$ cat src/rtl/lvds_urng_clz_pkg.sv
// rtl/lvds_urng_clz_pkg.sv - shared defaults, pair-phase type and clog2 helper for the entropy collector
// Optional feature macro: URNG_VON_NEUMANN_EN (Von Neumann debiasing of the raw bit stream)
package lvds_urng_clz_pkg;

   localparam int DEF_N       = 32;
   localparam int DEF_CLZ_LSB = 16;
   localparam int DEF_CLZ_BW  = 14;

   // Which half of a debiasing pair the next sampled bit belongs to
   typedef enum logic {
      PH_FIRST  = 1'b0,
      PH_SECOND = 1'b1
   } vn_phase_e;

   // Ceiling log2, usable in constant expressions for port widths
   function automatic int clog2(input int v);
      int r;
      r = 0;
      while ((1 << r) < v) r++;
      return r;
   endfunction

endpackage

$ cat src/rtl/lvds_urng_clz_if.sv
// rtl/lvds_urng_clz_if.sv - entropy input and collected-word/CLZ result bundle
interface lvds_urng_clz_if #(
   parameter int N      = 32,
   parameter int CLZ_BW = 14
);
   import lvds_urng_clz_pkg::*;

   localparam int CLZ_PW = clog2(CLZ_BW);

   logic              comparator_output;
   logic [N-1:0]      out;
   logic [N-1:0]      valid;
   logic [CLZ_PW-1:0] clz_count;
   logic              clz_valid;

   // Consumer side: supplies entropy, reads the word and its CLZ
   modport master (
      output comparator_output,
      input  out,
      input  valid,
      input  clz_count,
      input  clz_valid
   );

   // Collector side
   modport slave (
      input  comparator_output,
      output out,
      output valid,
      output clz_count,
      output clz_valid
   );

endinterface

$ cat src/rtl/lvds_urng_clz_clz_reg.sv
// rtl/lvds_urng_clz_clz_reg.sv - registered count-leading-zeros priority encoder
module clz_reg
   import lvds_urng_clz_pkg::*;
#(
   parameter  int bits_in = DEF_CLZ_BW,
   localparam int PW      = clog2(bits_in)
) (
   input  logic               clk,
   input  logic               rst,
   input  logic [bits_in-1:0] b,
   output logic [PW-1:0]      pout,
   output logic               vout
);

   logic [PW-1:0] pout_q, pout_d;
   logic          vout_q, vout_d;

   // Priority encode: scanning upward, the highest set bit is the last hit and wins
   always_comb begin
      pout_d = '0;
      vout_d = 1'b0;
      for (int i = 0; i < bits_in; i++) begin
         if (b[i]) begin
            pout_d = PW'(bits_in - 1 - i);
            vout_d = 1'b1;
         end
      end
   end

   // Result register; a zero field leaves count at 0 with vout low
   always_ff @(posedge clk) begin
      if (rst) begin
         pout_q <= '0;
         vout_q <= 1'b0;
      end else begin
         pout_q <= pout_d;
         vout_q <= vout_d;
      end
   end

   assign pout = pout_q;
   assign vout = vout_q;

endmodule

$ cat src/rtl/lvds_urng_clz.sv
// rtl/lvds_urng_clz.sv - serial entropy collector into an N-bit word with fill vector and field CLZ
// Optional feature macro: URNG_VON_NEUMANN_EN (accept only 01/10 pairs, shifting in the first bit)
module lvds_urng_clz
   import lvds_urng_clz_pkg::*;
#(
   parameter int N       = DEF_N,
   parameter int CLZ_LSB = DEF_CLZ_LSB,
   parameter int CLZ_BW  = DEF_CLZ_BW
) (
   input  logic               clk,
   input  logic               rst,
   lvds_urng_clz_if.slave     urng
);

   logic [N-1:0] out_q, out_d;
   logic [N-1:0] valid_q, valid_d;
   logic         full;
   logic         shift_en;
   logic         shift_bit;

   // The top fill bit only sets once every position has been sampled
   assign full = valid_q[N-1];

`ifdef URNG_VON_NEUMANN_EN
   vn_phase_e phase_q, phase_d;
   logic      first_q, first_d;

   // Pair tracker: latch the first bit, on the second emit it only if the pair differs
   always_comb begin
      phase_d   = phase_q;
      first_d   = first_q;
      shift_en  = 1'b0;
      shift_bit = first_q;
      if (!full) begin
         if (phase_q == PH_FIRST) begin
            phase_d = PH_SECOND;
            first_d = urng.comparator_output;
         end else begin
            phase_d  = PH_FIRST;
            shift_en = (first_q != urng.comparator_output);
         end
      end
   end

   // Pair phase register; frozen while full because the next-state logic holds it
   always_ff @(posedge clk) begin
      if (rst) begin
         phase_q <= PH_FIRST;
         first_q <= 1'b0;
      end else begin
         phase_q <= phase_d;
         first_q <= first_d;
      end
   end
`else
   assign shift_en  = !full;
   assign shift_bit = urng.comparator_output;
`endif

   // Shift collector: new bits enter at the LSB, the fill vector shifts in a one alongside
   always_comb begin
      out_d   = out_q;
      valid_d = valid_q;
      if (shift_en) begin
         out_d   = {out_q[N-2:0], shift_bit};
         valid_d = {valid_q[N-2:0], 1'b1};
      end
   end

   // Word and fill-vector registers; reset doubles as the consumer's refill request
   always_ff @(posedge clk) begin
      if (rst) begin
         out_q   <= '0;
         valid_q <= '0;
      end else begin
         out_q   <= out_d;
         valid_q <= valid_d;
      end
   end

   assign urng.out   = out_q;
   assign urng.valid = valid_q;

   clz_reg #(
      .bits_in (CLZ_BW)
   ) u_clz (
      .clk  (clk),
      .rst  (rst),
      .b    (out_q[CLZ_LSB +: CLZ_BW]),
      .pout (urng.clz_count),
      .vout (urng.clz_valid)
   );

endmodule

$ cat src/flat_wrapper.sv
// flat-port wrapper written by rule: the top's interface ports become plain ports
module lvds_urng_clz_flat import lvds_urng_clz_pkg::*;
#(
   parameter int N       = DEF_N,
   parameter int CLZ_LSB = DEF_CLZ_LSB,
   parameter int CLZ_BW  = DEF_CLZ_BW
)
  (clk, rst, urng_comparator_output, urng_out, urng_valid, urng_clz_count, urng_clz_valid);
  lvds_urng_clz_if #(.N(N), .CLZ_BW(CLZ_BW)) urng_i ();
  input  logic clk;
  input  logic rst;
  input wire logic [$bits(urng_i.comparator_output)-1:0] urng_comparator_output;
  output wire logic [$bits(urng_i.out)-1:0] urng_out;
  output wire logic [$bits(urng_i.valid)-1:0] urng_valid;
  output wire logic [$bits(urng_i.clz_count)-1:0] urng_clz_count;
  output wire logic [$bits(urng_i.clz_valid)-1:0] urng_clz_valid;
  assign urng_i.comparator_output = urng_comparator_output;
  assign urng_out = urng_i.out;
  assign urng_valid = urng_i.valid;
  assign urng_clz_count = urng_i.clz_count;
  assign urng_clz_valid = urng_i.clz_valid;
  lvds_urng_clz #(.N(N), .CLZ_LSB(CLZ_LSB), .CLZ_BW(CLZ_BW)) u_core (.clk(clk), .rst(rst), .urng(urng_i));
endmodule
$ cat config.mk
export PLATFORM = asap7
export DESIGN_NAME = lvds_urng_clz_flat
export DESIGN_NICKNAME = d
export VERILOG_FILES = /design/src/rtl/lvds_urng_clz_pkg.sv /design/src/rtl/lvds_urng_clz_if.sv /design/src/rtl/lvds_urng_clz_clz_reg.sv /design/src/rtl/lvds_urng_clz.sv /design/src/flat_wrapper.sv
export SDC_FILE = /design/constraint.sdc
export NUM_CORES = 1
export LEC_CHECK = 0
export ABC_AREA = 1
export BUFFER_PORTS_ARGS = -buffer_cell BUFx4_ASAP7_75t_R
export CAP_MARGIN = 10
export CORE_MARGIN = 0.5
export CORE_UTILIZATION = 45
export CORNER = TC
export CTS_CLUSTER_SIZE = 20
export DETAILED_ROUTE_END_ITERATION = 8
export PLACE_DENSITY = 0.7
export SETUP_SLACK_MARGIN = 2.0
export SLEW_MARGIN = 20
export SYNTH_ARGS = -nofsm -noshare
export SYNTH_HDL_FRONTEND = slang
export SYNTH_SLANG_ARGS = --single-unit
$ cat constraint.sdc
# times in ps, capacitances in fF
create_clock -name clk -period 250 [get_ports clk]
set_input_delay 25 -clock clk [delete_from_list [all_inputs] [get_ports clk]]
set_output_delay 25 -clock clk [all_outputs]
set_load 0.5 [all_outputs]
==> run summary <==
crit share post-route: 0.933
crit path max fanout: 21
DP Wirelength: 455 um
syn nets: 313
RSZ-0062 raised after global routing: no
die footprint: 109 um^2
Post-synth top flop: DFFHQNx1
TritonCTS Buffers: 9
Via density: 6.23
clk slew on worst S/H paths: 29 ps
most common cell after layout, fill and taps aside: OA21x2
grt total ovfl: 0
Hold Path Class: in2reg
CTS root buf: BUFx2
Final min period: 233 ps
Final Total Pwr: 0.558 mW
CP endpoint kind: output port
status: complete, no violations
port buffer count: 71
routed vias: 2808
nets: 383
multi-input gate area in the final layout: 15.2 um^2
Yosys reg bits: 69
synth unique cells: 17
Static Leak: 58.1 nW
fill cell count: 507
core area: 86.3 um^2
CTS max path bufs: 2
worst-margin pin slew: 104 ps
vias in the first global route: 2699
Initial Util: 0.467
drc violations: 0
Syn Inst Count: 310
io pins: 72
Netlist Area Pre-Place: 40.3 um^2
max_slew headroom: 0.675
Avg Cell Area, Syn: 0.130 um^2
first drt pass iteration count: 2
# setup viols final: 0
fin. max-slew vios: 0
register area: 20.1 um^2
antenna cells: 0
Fmax: 4.29 GHz
Setup crit start kind: flip-flop
Row Count: 34
Layout area overhead: 24.7%
Worst EP required: 225 ps
Iter 0 DRT Violations: 80
Final Hold Viols: 0
Max Cap Viol: 0
Placer Congestion: 0.515
CTS tree: done
largest net degree at the start of global routing: 64
first-pass GRT wire length: 1.17 mm
CTS H-tree depth: 3
share of cells above drive strength 1: 0.601
setup TNS: 0 ps
final core utilization: 0.582
post-synthesis sequential area ratio: 0.500
Crit Path Category: reg2out
Worst Path Arrival: 208 ps
Synthesis Warnings: 1
routed wire length: 693 um
commonest cells after routing, fill and taps aside: 126 x OA21x2, 71 x BUFx4, 68 x DFFHQNx1
post-route ant nets: 0
Die W: 10.5 um
clock latency on the worst-skew pair: 61 ps
Max VDD drop: 2910 uV
Routed WL per cell: 1.54 um
Async SR Flop Fraction: 0
Setup Skew: 5.89 ps
clk sinks: 69
gr usage total: 0.0805
PwrDens: 11100 nW/um^2
Die Y: 10.5 um
==> critical path, cell delays in order, from the launching register on <==
cell and delay, ps:
DFFHQNx2 69, INVx2 14, BUFx4f 32, BUFx4 32
==> sequential cells by signal (all words and copies together) (netlist names) <==
register           count
u_core.urng.valid     32
u_core.u_clz.pout      4
u_core.u_clz.vout      1
u_core.urng.out       32
==> metal layers <==
metal	global-route usage	routed length [um]	vias up
M4	0.0261	44	50
M5	0.0347	29	0
M6	0	0	0
M1	-	-	1128
M7	0	0	-
M2	0.193	306	1510
M3	0.144	313	120
==> per-stage QoR <==
step / cells / setup WS, ps / instance area (um^2) / hold WS [ps]
2_1_floorplan: 310 / 69.6 / 40.3 / 19.7
3_3_place_gp: 434 / 57.3 / 48.5 / 45.0
3_5_place_dp: 434 / 55.2 / 48.5 / 44.6
4_1_cts: 451 / 8.27 / 50.2 / 5.94
5_1_grt: 451 / 6.82 / 50.2 / 2.92
6_report: 451 / 16.7 / 50.2 / 7.82
==> power breakdown <==
part	internal [mW]	switching [mW]	leakage (nW)	total (mW)
Combinational	0.0211	0.0124	41.2	0.0335
Sequential	0.325	0.000467	15.2	0.326
Clock	0.0937	0.105	1.67	0.198
Total	0.440	0.118	58.1	0.558
==> layout make-up <==
class	count	area share
flip-flops and latches	69	0.401
multi-input cells	149	0.304
repair buffers	79	0.162
inverters	72	0.0659
well taps	68	0.0395
clock buffers	14	0.0282
==> cells by family (layout without fill, tap and decap cells) <==
kind of cell	after synthesis	after routing	synth area share
buf+inv	92	165	0.122
flops	69	69	0.500
simple gates	12	12	0.0272
compound gates	137	137	0.351
==> synth_stat cells (3+ instances only) <==
| cell | count | area (um^2) |
|---|---|---|
| BUFx3 | 6 | 0.525 |
| INVx2 | 8 | 0.467 |
| AOI21x1 | 5 | 0.583 |
| OR3x1 | 3 | 0.262 |
| AND4x1 | 3 | 0.306 |
| BUFx2 | 13 | 0.948 |
| DFFHQNx1 | 69 | 20.1 |
| OA21x2 | 126 | 12.9 |
| OAI21x1 | 3 | 0.350 |
| NAND2x1 | 3 | 0.262 |
| INVx1 | 63 | 2.76 |
==> timing repair <==
item,CTS,global route
setup buffers,0,0
hold endpoints to repair,2,0
endpoints found under the setup margin,0,1
hold buffers,3,0
resized for setup,0,1
==> final timing paths <==
check,from,to,slack (ps),cells after the start
hold / removal,rst,u_core.u_clz.vout,8,4
setup reg to reg,u_core.urng.valid[31],u_core.urng.valid[23],54,3
setup / recovery,u_core.urng.valid[31],urng_valid[31],17,3
hold reg to reg,u_core.urng.out[28],u_core.u_clz.pout[0],59,1
Power figures use the tool's default switching activity.
